The PDK used here is ASAP7 with modified .lib files: the timing, capacitance and power values were changed, while the .lef, .gds and wire RC files are unchanged. All results below are for the modified .lib, and differ from what the original PDK gives.

[src/rtl/imm_sel_ctrl.sv]
// imm_sel_ctrl: two-entry (head + skid) instruction buffer that pre-decodes the RISC-V immediate format.
// Latency: 1 cycle from accept into an empty buffer to OUT_VALID; decode is stored with each entry.
// Backpressure: IN_READY drops only when both entries are full; OUT_READY=0 holds the head stable.
// Optional: define IMM_SEL_ILL_COUNT_EN to add the saturating ILL_COUNT port.
module imm_sel_ctrl #(
  parameter int ILL_CNT_W = 8
) (
  input  logic                 CLK,
  input  logic                 RESET,
  input  logic                 IN_VALID,
  output logic                 IN_READY,
  input  logic [31:0]          IN_INSTR,
  input  logic [31:0]          IN_PC,
  output logic                 OUT_VALID,
  input  logic                 OUT_READY,
  output logic [31:0]          OUT_INSTR,
  output logic [31:0]          OUT_PC,
  output logic [2:0]           IMM_PICK,
  output logic                 USES_IMM,
  output logic                 ILLEGAL,
  input  logic                 FLUSH
`ifdef IMM_SEL_ILL_COUNT_EN
  ,
  output logic [ILL_CNT_W-1:0] ILL_COUNT
`endif
);

  typedef enum logic [1:0] {
    EMPTY = 2'd0,
    ONE   = 2'd1,
    TWO   = 2'd2
  } state_t;

  // One buffered instruction together with its pre-computed decode.
  typedef struct packed {
    logic [31:0] instr;
    logic [31:0] pc;
    logic [2:0]  pick;
    logic        uses;
    logic        ill;
  } entry_t;

  state_t r_state;
  logic   r_in_ready;
  logic   r_out_valid;
  entry_t r_hd;
  entry_t r_sk;
  entry_t w_new;
  logic   w_acc;
  logic   w_pop;

  assign w_acc = IN_VALID & r_in_ready;
  assign w_pop = r_out_valid & OUT_READY;

  // Decode the incoming opcode so the stored entry carries its immediate format.
  always_comb begin
    w_new.instr = IN_INSTR;
    w_new.pc    = IN_PC;
    w_new.pick  = 3'b111;
    w_new.uses  = 1'b0;
    w_new.ill   = 1'b1;
    case (IN_INSTR[6:0])
      7'b0000011, 7'b0001111, 7'b0010011, 7'b1100111, 7'b1110011: begin
        w_new.pick = 3'b000; w_new.uses = 1'b1; w_new.ill = 1'b0;
      end
      7'b0100011: begin
        w_new.pick = 3'b001; w_new.uses = 1'b1; w_new.ill = 1'b0;
      end
      7'b0110111, 7'b0010111: begin
        w_new.pick = 3'b010; w_new.uses = 1'b1; w_new.ill = 1'b0;
      end
      7'b1100011: begin
        w_new.pick = 3'b011; w_new.uses = 1'b1; w_new.ill = 1'b0;
      end
      7'b1101111: begin
        w_new.pick = 3'b100; w_new.uses = 1'b1; w_new.ill = 1'b0;
      end
      // R-type (incl. M-extension) is legal but has no immediate.
      7'b0110011: begin
        w_new.pick = 3'b000; w_new.uses = 1'b0; w_new.ill = 1'b0;
      end
      default: ;
    endcase
  end

  // Occupancy FSM: reset beats flush, flush beats accept/pop; handshake flags are registered with the state.
  always_ff @(posedge CLK) begin
    if (RESET) begin
      r_state     <= EMPTY;
      r_in_ready  <= 1'b1;
      r_out_valid <= 1'b0;
      r_hd        <= '0;
      r_sk        <= '0;
    end else if (FLUSH) begin
      r_state     <= EMPTY;
      r_in_ready  <= 1'b1;
      r_out_valid <= 1'b0;
    end else begin
      case (r_state)
        EMPTY: begin
          if (w_acc) begin
            r_hd        <= w_new;
            r_state     <= ONE;
            r_out_valid <= 1'b1;
          end
        end
        ONE: begin
          if (w_acc && !w_pop) begin
            r_sk       <= w_new;
            r_state    <= TWO;
            r_in_ready <= 1'b0;
          end else if (w_pop && !w_acc) begin
            r_state     <= EMPTY;
            r_out_valid <= 1'b0;
          end else if (w_acc && w_pop) begin
            r_hd <= w_new;
          end
        end
        TWO: begin
          // IN_READY is low here, so only a pop can happen.
          if (w_pop) begin
            r_hd       <= r_sk;
            r_state    <= ONE;
            r_in_ready <= 1'b1;
          end
        end
        default: begin
          r_state     <= EMPTY;
          r_in_ready  <= 1'b1;
          r_out_valid <= 1'b0;
        end
      endcase
    end
  end

  assign IN_READY  = r_in_ready;
  assign OUT_VALID = r_out_valid;
  assign OUT_INSTR = r_hd.instr;
  assign OUT_PC    = r_hd.pc;
  assign IMM_PICK  = r_hd.pick;
  assign USES_IMM  = r_hd.uses;
  assign ILLEGAL   = r_hd.ill;

`ifdef IMM_SEL_ILL_COUNT_EN
  logic [ILL_CNT_W-1:0] r_ill_cnt;

  // Count popped illegal entries, saturating; a flush suppresses the pop so flushed entries never count.
  always_ff @(posedge CLK) begin
    if (RESET) begin
      r_ill_cnt <= '0;
    end else if (!FLUSH && w_pop && r_hd.ill && (r_ill_cnt != '1)) begin
      r_ill_cnt <= r_ill_cnt + ILL_CNT_W'(1);
    end
  end

  assign ILL_COUNT = r_ill_cnt;
`endif

endmodule

[config.mk]
export PLATFORM = asap7
export DESIGN_NAME = imm_sel_ctrl
export DESIGN_NICKNAME = d
export VERILOG_FILES = /design/src/rtl/imm_sel_ctrl.sv
export SDC_FILE = /design/constraint.sdc
export NUM_CORES = 1
export LEC_CHECK = 0
export BUFFER_PORTS_ARGS = -buffer_cell BUFx2_ASAP7_75t_R
export CORE_MARGIN = 1
export CORE_UTILIZATION = 56
export CORNER = WC
export DETAILED_ROUTE_END_ITERATION = 8
export GPL_TIMING_DRIVEN = 0
export PLACE_DENSITY = 0.92
export SYNTH_ARGS = -nofsm -noshare
export SYNTH_HDL_FRONTEND = slang
export SYNTH_SLANG_ARGS = --single-unit
export WC_NLDM_LIB_FILES = /design/modified/asap7sc7p5t_AO_RVT_SS_nldm_211120.lib /design/modified/asap7sc7p5t_INVBUF_RVT_SS_nldm_220122.lib /design/modified/asap7sc7p5t_OA_RVT_SS_nldm_211120.lib /design/modified/asap7sc7p5t_SIMPLE_RVT_SS_nldm_211120.lib /design/modified/asap7sc7p5t_SEQ_RVT_SS_nldm_220123.lib
[constraint.sdc]
# times in ps, capacitances in fF
create_clock -name CLK -period 1075 [get_ports CLK]
set_input_delay 53.75 -clock CLK [delete_from_list [all_inputs] [get_ports CLK]]
set_output_delay 53.75 -clock CLK [all_outputs]
set_load 3 [all_outputs]
[asap7_excerpts/config.mk]
# Some lines of asap7/config.mk
# A value set with ?= is a default, which the design's own settings replace.
export DONT_USE_CELLS          = *x1p*_ASAP7* *xp*_ASAP7*
export DONT_USE_CELLS          += SDF* ICG*
export MIN_ROUTING_LAYER       ?= M2
export MIN_CLK_ROUTING_LAYER   ?= M4
export MAX_ROUTING_LAYER       ?= M7
[asap7_excerpts/tech.lef]
# Some lines of asap7/lef/asap7_tech_1x_201209.lef
LAYER M1
  TYPE ROUTING ;
  DIRECTION VERTICAL ;
  PITCH 0.036 ;
  WIDTH 0.018 ;
END M1
LAYER M2
  TYPE ROUTING ;
  DIRECTION HORIZONTAL ;
  WIDTH 0.018 ;
  PITCH 0.045 0.036 ;
END M2
LAYER M3
  TYPE ROUTING ;
  DIRECTION VERTICAL ;
  PITCH 0.036 ;
  WIDTH 0.018 ;
END M3
LAYER M4
  TYPE ROUTING ;
  DIRECTION HORIZONTAL ;
  PITCH 0.048 ;
  WIDTH 0.024 ;
END M4
LAYER M5
  TYPE ROUTING ;
  DIRECTION VERTICAL ;
  PITCH 0.048 ;
  WIDTH 0.024 ;
END M5
LAYER M6
  TYPE ROUTING ;
  DIRECTION HORIZONTAL ;
  PITCH 0.064 ;
  WIDTH 0.032 ;
END M6
LAYER M7
  TYPE ROUTING ;
  DIRECTION VERTICAL ;
  PITCH 0.064 ;
  WIDTH 0.032 ;
  TYPE ROUTING ;
  DIRECTION VERTICAL ;
END M7
# Some lines of asap7/lef/asap7sc7p5t_28_R_1x_220121a.lef
SITE asap7sc7p5t
  CLASS CORE ;
  SIZE 0.054 BY 0.270 ;
END asap7sc7p5t
[asap7_excerpts/setRC.tcl]
# Some lines of asap7/setRC.tcl
# kohm/um and fF/um, for estimates until the routed wires are extracted.
set_layer_rc -layer M2 -resistance 4.62311E-02 -capacitance 1.84542E-01
set_layer_rc -layer M3 -resistance 3.63251E-02 -capacitance 1.53955E-01
set_layer_rc -layer M4 -resistance 2.03083E-02 -capacitance 1.89434E-01
set_layer_rc -layer M5 -resistance 1.93005E-02 -capacitance 1.71593E-01
set_layer_rc -layer M6 -resistance 1.18619E-02 -capacitance 1.76146E-01
set_layer_rc -layer M7 -resistance 1.25311E-02 -capacitance 1.47030E-01
set_wire_rc -signal -resistance 3.23151E-02 -capacitance 1.73323E-01
set_wire_rc -clock -resistance 5.13971E-02 -capacitance 1.44549E-01
[asap7_excerpts/modified/cells.lib]
/* Modified .lib (not the original ASAP7 values) */
/* An excerpt, not the whole library; the values are the modified ones that the flow read. It holds,
   for a selection of cell families, the type with the most instances after synthesis. It also
   covers part of the worst setup path after synthesis. Delay tables are given for some arcs of that
   path, cut to the rows and columns near its slews and loads. Where several tables fit an arc's
   edges, the slowest sets its delay; tables that set no delay on this path are left out. The other
   tables are samples, cut to their first index points. Units and nominal conditions, the same in
   each file, are given once. Everything else is left out. */
/* /design/modified/asap7sc7p5t_AO_RVT_SS_nldm_211120.lib (modified) */
library (asap7sc7p5t_AO_RVT_SS_nldm_211120) {
  delay_model : table_lookup;
  capacitive_load_unit (1,ff);
  leakage_power_unit : "1pW";
  time_unit : "1ps";
  voltage_unit : "1V";
  nom_voltage : 0.63;
  lu_table_template (delay_template_7x7_x1) {
    variable_1 : input_net_transition;
    variable_2 : total_output_net_capacitance;
  }
  power_lut_template (power_template_7x7_x1) {
    variable_1 : input_transition_time;
    variable_2 : total_output_net_capacitance;
  }
  cell (AOI211x1_ASAP7_75t_R) {
    area : 0.17496;
    leakage_power () {
      value : 1355.78;
    }
    pin (Y) {
      direction : output;
      function : "(!A1 * !B * !C) + (!A2 * !B * !C)";
      timing () {
        related_pin : "A1";
        timing_sense : negative_unate;
        timing_type : combinational;
        cell_rise (delay_template_7x7_x1) {
          index_1 ("5, 10");
          index_2 ("0.72, 1.44");
          values ( \
            "23.1752, 31.2668", \
            "24.8176, 32.9157" \
          );
        }
      }
      internal_power () {
        related_pin : "C";
        when : "(!A1 * !A2 * !B)";
        rise_power (power_template_7x7_x1) {
          index_1 ("5, 10");
          index_2 ("0.72, 1.44");
          values ( \
            "0.231114, 0.233589", \
            "0.226301, 0.229064" \
          );
        }
      }
    }
    pin (A1) {
      direction : input;
      capacitance : 0.912877;
      rise_capacitance : 0.909761;
      fall_capacitance : 0.912877;
    }
    pin (A2) {
      direction : input;
      capacitance : 1.01143;
      rise_capacitance : 1.00003;
      fall_capacitance : 1.01143;
    }
    pin (B) {
      direction : input;
      capacitance : 0.984139;
      rise_capacitance : 0.973658;
      fall_capacitance : 0.984139;
    }
    pin (C) {
      direction : input;
      capacitance : 1.08529;
      rise_capacitance : 1.08529;
      fall_capacitance : 1.08187;
    }
  }
}
/* /design/modified/asap7sc7p5t_INVBUF_RVT_SS_nldm_220122.lib (modified) */
library (asap7sc7p5t_INVBUF_RVT_SS_nldm_211120) {
  lu_table_template (delay_template_7x7_x1) {
    variable_1 : input_net_transition;
    variable_2 : total_output_net_capacitance;
  }
  cell (BUFx2_ASAP7_75t_R) {
    area : 0.0729;
    leakage_power () {
      value : 1546.44;
    }
    pin (Y) {
      direction : output;
      function : "A";
    }
    pin (A) {
      direction : input;
      capacitance : 0.440655;
      rise_capacitance : 0.440655;
      fall_capacitance : 0.440546;
    }
  }
  cell (BUFx4f_ASAP7_75t_R) {
    area : 0.11664;
    pin (Y) {
      direction : output;
      function : "A";
      timing () {
        related_pin : "A";
        timing_sense : positive_unate;
        timing_type : combinational;
        cell_fall (delay_template_7x7_x1) {
          index_1 ("10, 20");
          index_2 ("5.76, 11.52");
          values ( \
            "24.289, 30.1495", \
            "27.008, 32.8681" \
          );
        }
      }
    }
    pin (A) {
      direction : input;
      capacitance : 0.825292;
      rise_capacitance : 0.825292;
      fall_capacitance : 0.824601;
    }
  }
  cell (INVx1_ASAP7_75t_R) {
    area : 0.04374;
    leakage_power () {
      value : 622.299;
    }
    pin (Y) {
      direction : output;
      function : "!A";
    }
    pin (A) {
      direction : input;
      capacitance : 0.561403;
      rise_capacitance : 0.561403;
      fall_capacitance : 0.560769;
    }
  }
  cell (INVx5_ASAP7_75t_R) {
    area : 0.10206;
    pin (Y) {
      direction : output;
      function : "!A";
      timing () {
        related_pin : "A";
        timing_sense : negative_unate;
        timing_type : combinational;
        cell_fall (delay_template_7x7_x1) {
          index_1 ("10, 20");
          index_2 ("5.76, 11.52");
          values ( \
            "11.8751, 17.556", \
            "15.474, 21.213" \
          );
        }
      }
    }
    pin (A) {
      direction : input;
      capacitance : 2.61686;
      rise_capacitance : 2.61686;
      fall_capacitance : 2.61409;
    }
  }
}
/* /design/modified/asap7sc7p5t_OA_RVT_SS_nldm_211120.lib (modified) */
library (asap7sc7p5t_OA_RVT_SS_nldm_211120) {
  lu_table_template (delay_template_7x7_x1) {
    variable_1 : input_net_transition;
    variable_2 : total_output_net_capacitance;
  }
  power_lut_template (power_template_7x7_x1) {
    variable_1 : input_transition_time;
    variable_2 : total_output_net_capacitance;
  }
  cell (OA211x2_ASAP7_75t_R) {
    area : 0.11664;
    leakage_power () {
      value : 2289.61;
    }
    pin (Y) {
      direction : output;
      function : "(A1 * B * C) + (A2 * B * C)";
      timing () {
        related_pin : "B";
        timing_sense : positive_unate;
        timing_type : combinational;
        when : "(A1 * !A2 * C)";
        cell_rise (delay_template_7x7_x1) {
          index_1 ("20, 40, 80");
          index_2 ("1.44, 2.88");
          values ( \
            "39.4694, 45.4639", \
            "44.2381, 50.2142", \
            "52.3839, 58.4411" \
          );
        }
      }
      internal_power () {
        related_pin : "C";
        when : "(!A1 * A2 * B)";
        rise_power (power_template_7x7_x1) {
          index_1 ("5, 10, 20");
          index_2 ("1.44, 2.88");
          values ( \
            "0.15574, 0.159822", \
            "0.155008, 0.159101", \
            "0.153719, 0.158137" \
          );
        }
      }
    }
    pin (A1) {
      direction : input;
      capacitance : 0.511345;
      rise_capacitance : 0.508561;
      fall_capacitance : 0.511345;
    }
    pin (A2) {
      direction : input;
      capacitance : 0.543985;
      rise_capacitance : 0.543985;
      fall_capacitance : 0.543477;
    }
    pin (B) {
      direction : input;
      capacitance : 0.412384;
      rise_capacitance : 0.412384;
      fall_capacitance : 0.406727;
    }
    pin (C) {
      direction : input;
      capacitance : 0.423926;
      rise_capacitance : 0.423926;
      fall_capacitance : 0.416144;
    }
  }
}
/* /design/modified/asap7sc7p5t_SIMPLE_RVT_SS_nldm_211120.lib (modified) */
library (asap7sc7p5t_SIMPLE_RVT_SS_nldm_211120) {
  lu_table_template (delay_template_7x7_x1) {
    variable_1 : input_net_transition;
    variable_2 : total_output_net_capacitance;
  }
  cell (AND2x2_ASAP7_75t_R) {
    area : 0.08748;
    leakage_power () {
      value : 1129.23;
    }
    pin (Y) {
      direction : output;
      function : "(A * B)";
      timing () {
        related_pin : "A";
        timing_sense : positive_unate;
        timing_type : combinational;
        cell_rise (delay_template_7x7_x1) {
          index_1 ("5, 10, 20");
          index_2 ("1.44, 2.88, 5.76");
          values ( \
            "24.9318, 29.9309, 38.7358", \
            "26.1882, 31.1848, 39.9959", \
            "28.4962, 33.4773, 42.2857" \
          );
        }
      }
    }
    pin (A) {
      direction : input;
      capacitance : 0.465396;
      rise_capacitance : 0.465396;
      fall_capacitance : 0.45464;
    }
    pin (B) {
      direction : input;
      capacitance : 0.510004;
      rise_capacitance : 0.509484;
      fall_capacitance : 0.510004;
    }
  }
  cell (NAND2x1_ASAP7_75t_R) {
    area : 0.08748;
    leakage_power () {
      value : 530.348;
    }
    pin (Y) {
      direction : output;
      function : "(!A) + (!B)";
      timing () {
        related_pin : "B";
        timing_sense : negative_unate;
        timing_type : combinational;
        cell_rise (delay_template_7x7_x1) {
          index_1 ("20, 40");
          index_2 ("0.72, 1.44, 2.88");
          values ( \
            "22.8124, 29.0156, 41.427", \
            "30.0372, 38.204, 50.9892" \
          );
        }
      }
    }
    pin (A) {
      direction : input;
      capacitance : 1.10988;
      rise_capacitance : 1.10988;
      fall_capacitance : 1.0709;
    }
    pin (B) {
      direction : input;
      capacitance : 1.10933;
      rise_capacitance : 1.10922;
      fall_capacitance : 1.10933;
    }
  }
  cell (NOR2x1_ASAP7_75t_R) {
    area : 0.08748;
    leakage_power () {
      value : 703.316;
    }
    pin (Y) {
      direction : output;
      function : "(!A * !B)";
      timing () {
        related_pin : "A";
        timing_sense : negative_unate;
        timing_type : combinational;
        cell_rise (delay_template_7x7_x1) {
          index_1 ("5, 10");
          index_2 ("0.72, 1.44");
          values ( \
            "17.7098, 23.6154", \
            "19.7825, 25.732" \
          );
        }
      }
    }
    pin (A) {
      direction : input;
      capacitance : 1.10004;
      rise_capacitance : 1.06832;
      fall_capacitance : 1.10004;
    }
    pin (B) {
      direction : input;
      capacitance : 1.11812;
      rise_capacitance : 1.11812;
      fall_capacitance : 1.1161;
    }
  }
  cell (OR2x2_ASAP7_75t_R) {
    area : 0.08748;
    leakage_power () {
      value : 1424.89;
    }
    pin (Y) {
      direction : output;
      function : "(A) + (B)";
      timing () {
        related_pin : "B";
        timing_sense : positive_unate;
        timing_type : combinational;
        cell_fall (delay_template_7x7_x1) {
          index_1 ("20, 40, 80, 160");
          index_2 ("1.44, 2.88");
          values ( \
            "36.4672, 41.3874", \
            "42.334, 47.2154", \
            "51.6355, 56.7353", \
            "63.9293, 69.3167" \
          );
        }
      }
    }
    pin (A) {
      direction : input;
      capacitance : 0.600753;
      rise_capacitance : 0.590097;
      fall_capacitance : 0.600753;
    }
    pin (B) {
      direction : input;
      capacitance : 0.618263;
      rise_capacitance : 0.618263;
      fall_capacitance : 0.616985;
    }
  }
  cell (XNOR2x2_ASAP7_75t_R) {
    area : 0.16038;
    leakage_power () {
      value : 2459.97;
    }
    pin (Y) {
      direction : output;
      function : "(A * B) + (!A * !B)";
      timing () {
        related_pin : "A";
        timing_sense : positive_unate;
        timing_type : combinational;
        when : "B";
        cell_rise (delay_template_7x7_x1) {
          index_1 ("5, 10, 20");
          index_2 ("1.44, 2.88");
          values ( \
            "27.392, 32.4472", \
            "28.5288, 33.5858", \
            "30.7693, 35.817" \
          );
        }
      }
    }
    pin (A) {
      direction : input;
      capacitance : 0.893169;
      rise_capacitance : 0.892363;
      fall_capacitance : 0.893169;
    }
    pin (B) {
      direction : input;
      capacitance : 0.850203;
      rise_capacitance : 0.850203;
      fall_capacitance : 0.765912;
    }
  }
}
/* /design/modified/asap7sc7p5t_SEQ_RVT_SS_nldm_220123.lib (modified) */
library (asap7sc7p5t_SEQ_RVT_SS_nldm_220123) {
  lu_table_template (delay_template_7x7) {
    variable_1 : input_net_transition;
    variable_2 : total_output_net_capacitance;
  }
  power_lut_template (passive_power_template_7x1) {
    variable_1 : input_transition_time;
  }
  cell (DFFHQNx1_ASAP7_75t_R) {
    area : 0.2916;
    leakage_power () {
      value : 2455.63;
    }
    pin (QN) {
      direction : output;
      function : "IQN";
      timing () {
        related_pin : "CLK";
        timing_sense : non_unate;
        timing_type : rising_edge;
        cell_rise (delay_template_7x7) {
          index_1 ("5, 10");
          index_2 ("0.72, 1.44");
          values ( \
            "57.8705, 64.2891", \
            "59.3884, 65.8027" \
          );
        }
      }
    }
    pin (CLK) {
      direction : input;
      capacitance : 0.41984;
      rise_capacitance : 0.419773;
      fall_capacitance : 0.41984;
      internal_power () {
        when : "(!D * !QN)";
        fall_power (passive_power_template_7x1) {
          index_1 ("5, 10, 20");
          values ( \
            "0.816857, 0.81305, 0.805635" \
          );
        }
      }
    }
    pin (D) {
      direction : input;
      capacitance : 0.493242;
      rise_capacitance : 0.493242;
      fall_capacitance : 0.487538;
    }
    ff (IQN,IQNN) {
      clocked_on : "CLK";
      next_state : "!D";
    }
  }
}
The following results are with the modified .lib, not the original.
Cells and area after synthesis, for the excerpt's cell types:

Cells by type
* DFFHQNx1: count 142, total area 41.407 sq um
* OA211x2: count 133, total area 15.513 sq um
* NAND2x1: count 128, total area 11.197 sq um
* INVx1: count 79, total area 3.455 sq um
* AOI211x1: count 67, total area 11.722 sq um
* BUFx2: count 37, total area 2.697 sq um
* AND2x2: count 10, total area 0.875 sq um
* NOR2x1: count 7, total area 0.612 sq um
* BUFx4f: count 6, total area 0.700 sq um
* OR2x2: count 2, total area 0.175 sq um
* XNOR2x2: count 1, total area 0.160 sq um
* INVx5: count 1, total area 0.102 sq um
* types not in the excerpt (22): count 74, total area 8.777 sq um
* total: count 687, total area 97.394 sq um

Cell delays on the worst setup path before layout:

No wires, ideal clock.

* path type: flip-flop to flip-flop
* launch clock arrival: 0.0 ps

Arc by arc
* DFFHQNx1: timing arc CLK -> QN, transitions rise -> rise, input slew 0.0 ps, fanout 1, load capacitance 0.97 fF, cell delay 58.6 ps
* BUFx6f: timing arc A -> Y, transitions rise -> rise, input slew 26.8 ps, fanout 7, load capacitance 5.92 fF, cell delay 24.2 ps
* INVx5: timing arc A -> Y, transitions rise -> fall, input slew 15.4 ps, fanout 10, load capacitance 7.27 fF, cell delay 15.3 ps
* OR4x2: timing arc B -> Y, transitions fall -> fall, input slew 18.0 ps, fanout 6, load capacitance 4.42 fF, cell delay 78.1 ps
* OR2x2: timing arc B -> Y, transitions fall -> fall, input slew 41.3 ps, fanout 1, load capacitance 0.97 fF, cell delay 41.1 ps
* BUFx6f: timing arc A -> Y, transitions fall -> fall, input slew 14.7 ps, fanout 9, load capacitance 8.45 fF, cell delay 24.7 ps
* BUFx4f: timing arc A -> Y, transitions fall -> fall, input slew 16.1 ps, fanout 10, load capacitance 11.09 fF, cell delay 31.4 ps
* NAND2x1: timing arc B -> Y, transitions fall -> rise, input slew 25.9 ps, fanout 1, load capacitance 0.41 fF, cell delay 22.0 ps
* OA211x2: timing arc B -> Y, transitions rise -> rise, input slew 30.9 ps, fanout 1, load capacitance 0.49 fF, cell delay 38.1 ps

* arrival time: 333.5 ps
* data required time: 1050.9 ps
* setup slack: 717.4 ps

The following results are with the modified .lib, not the original.
==> results.tsv <==
stage	metric	value	unit
grt	Overflow after GRT	0	
critical_path	top fanout value on the critical path	10	
floorplan	Die Span Y	15.19	um
clock_tree	Clock transition at path regs	16	ps
grt	largest net degree at the start of global routing	17	
logic_synthesis	synth warn	1	
drt	vias after detailed routing	7022	
logic_synthesis	Adder-Cell Fraction of Synth Area	0	%
drt	routed length per instance	2.154	um
clock_tree	CTS tree	built	
clock_tree	htree depth	4	
critical_path	crit start category	register	
finish	Area Growth Syn to Fin	18.04	%
drt	post-route DRC violation count	0	
drt	drt pass-1 iters	4	
logic_synthesis	post-synthesis compound-gate area fraction	31.56	%
clock_tree	postcts setup bufs	0	
clock_tree	Post-CTS Hold Buffers	0	
power	Pwr Density	3509	nW/um^2
logic_synthesis	post-synthesis xor/xnor area fraction	0.1647	%
critical_path	crit path DAT	453	ps
critical_path	depth of the worst register-to-register path	7	
clock_tree	Max clock buf depth	2	
logic_synthesis	Post-synth top flop	DFFHQNx1	
logic_synthesis	Netlist cell types	34	
timing	crit share post-route	36.20	%
critical_path	Crit path required time	1139	ps
logic_synthesis	largest cells by area after synthesis	DFFHQNx1 43%, OA211x2 16%, AOI211x1 12%	
power	Worst IR Drop VDD	1267	uV
timing	max-slew violations	0	
run_status	status	complete, no violations	
critical_path	Critical Path Stages	7	
logic_synthesis	share of the synthesized area in the top cell type	42.51	%
place	Final GP Congestion	0.5547	
grt	number of global-route vias before repair	6647	
grt	first-pass GRT wire length	3210	um
timing	Max Freq	2569	MHz
place	cell area after placement	110.0	um^2
logic_synthesis	simple-gate share of the synthesized area	15.48	%
timing	Slew @ Worst Pin	94.94	ps
finish	layout cell share with drive strength beyond 1	45.55	%
critical_path	critical path's top delay family	compound AO/OA/AOI/OAI gates	
floorplan	total die area	230.6	um^2
logic_synthesis	Yosys top cell by area	DFFHQNx1	
critical_path	Crit Path Class	reg2reg	
timing	Worst slew margin	70.33	%
place	Post-DP HPWL	1502	um
job	max_cap viols	0	
drt	DRT iter0 DRCs	205	
timing	total negative slack	0	ps
power	P_leak	1.190	uW
drt	WL M2	715	um
logic_synthesis	largest family of logic cells by synthesized area	compound AO/OA/AOI/OAI gates	
critical_path	CP bufs+invs	3	
drt	routed wire length	2046	um
critical_path	CP Capture Type	register	
floorplan	cell row count	48	
floorplan	die width	15.19	um
critical_path	critical path's slowest cell	OR4x2	
clock_tree	post-CTS sizing	0	
timing	final setup vio count	0	
finish	final instance area	115.0	um^2
logic_synthesis	Synth async-reset ratio	0	%
timing	RSZ-0062 raised after global routing	false	
logic_synthesis	Synthesized Nets	756	
logic_synthesis	Post-synth top cells	142 x DFFHQNx1, 133 x OA211x2, 128 x NAND2x1	
logic_synthesis	Synth Register Bits	142	
timing	final hold viol count	0	
clock_tree	CTS Buf Count	17	
floorplan	Starting Density	57.27	%
drt	DRT antenna net count	0	
logic_synthesis	Cells after Synth	687	
logic_synthesis	top-count cell post-synth	DFFHQNx1	
drt	vias per cell	7.392	
logic_synthesis	mapped cell area	97.39	um^2
drt	M4 Wirelength	225	um
clock_tree	Sink Count	142	
floorplan	Ports	140	
finish	Diodes inserted	0	
worst_hold_path	Hold Path Depth	2	
clock_tree	Clock Latency Late Sink	85	ps
grt	overall global routing resource usage	10.90	%
clock_tree	root buffer cell	BUFx4	
finish	Final nets	910	
worst_hold_path	Hold Path Class	in2reg	
place	IO Port Bufs	135	
logic_synthesis	sequential area share after synthesis	42.51	%
timing	final worst path period need	389.2	ps
critical_path	CP max stage delay	81	ps
critical_path	critical-path cell list	BUFx6f -> INVx5 -> OR4x2 -> OAI21x1 -> BUFx3 -> OA211x2 -> AO32x1	
timing	post-route clock skew	5.857	ps
floorplan	Core Region	170.1	um^2
drt	M3 WL	990	um
logic_synthesis	Syn Area/Cell	0.1418	um^2
==> where the power goes <==
part           total [uW]  switching [uW]  leakage, uW  internal (uW)
registers             245            4.18        0.293            241
clock network         110            48.2       0.0756           62.1
logic                48.0            24.0        0.821           23.2
total                 403            76.4         1.19            326
==> flip-flops by register name (all words and copies together), names as in the netlist <==
signal,flops
OUT_VALID,1
ILLEGAL,1
OUT_INSTR,32
IN_READY,1
OUT_PC,32
r_sk,69
USES_IMM,1
IMM_PICK,3
r_state,2
==> area by class of cell <==
| cell class | count | area [um^2] |
|---|---|---|
| multi-input combinational | 400 | 45.97 |
| clock buffer | 20 | 3.674 |
| clock inverter | 12 | 1.254 |
| tap | 96 | 2.799 |
| fill | 842 | 55.10 |
| sequential | 142 | 41.41 |
| inverter | 81 | 3.616 |
| buffer | 64 | 6.401 |
| timing repair buffer | 135 | 9.842 |
==> layer usage <==
metal | part of all wire (%) | GRT usage (%) | vias up
M7 | 0 | 0 | -
M5 | 5.6 | 4.722 | 2
M6 | 0 | 0 | 0
M3 | 48 | 21.59 | 495
M4 | 11 | 3.623 | 108
M2 | 35 | 23.36 | 3707
M1 | - | - | 2710
==> through the flow <==
step	cells	hold slack (ps)	setup slack, ps	total power [uW]	util (%)
global placement	918	80.16	689.2	298.0	64.70
detailed placement	918	79.95	688.0	298.4	64.70
finish	950	16.07	685.8	403.4	67.60
CTS	950	14.50	688.7	403.6	67.60
global route	950	10.30	676.5	409.4	67.60
floorplan	687	77.71	717.4	284.8	-
==> cell usage in the layout (no fill, tap or decap), types with 3 or more instances in the layout <==
master	n
BUFx2	173
DFFHQNx1	142
OA211x2	133
NAND2x1	128
INVx1	79
AOI211x1	67
BUFx10	16
BUFx3	13
AO21x1	11
AND2x2	10
BUFx4f	8
OA21x2	7
AND3x1	7
NOR2x1	7
BUFx12f	6
AND4x1	5
AOI21x1	4
INVx4	4
INVx2	3
INVx5	3
AO32x1	3
==> worst reg2reg max path, delay by kind of cell, from the launching register on <==
family | cells | stage delay, ps
compound gates | 3 | 137
simple gates | 1 | 82
buf+inv | 3 | 87
flops | 1 | 64
==> path summary, 6_finish.rpt <==
kind                            slack (ps)      endpoint         start
worst max-delay path                   686   IMM_PICK[0]    r_state[1]
worst min-delay path                    16      r_sk[22]     IN_PC[17]
worst max register to register         686   IMM_PICK[0]    r_state[1]
worst min register to register          80  OUT_INSTR[7]  OUT_INSTR[7]
==> cell families after synthesis <==
| kind of cell | Yosys count |
|---|---|
| compound gates | 231 |
| buf+inv | 145 |
| simple gates | 168 |
| flops | 142 |
| xor+xnor | 1 |
No activity file was read; power rests on OpenSTA's default activity.
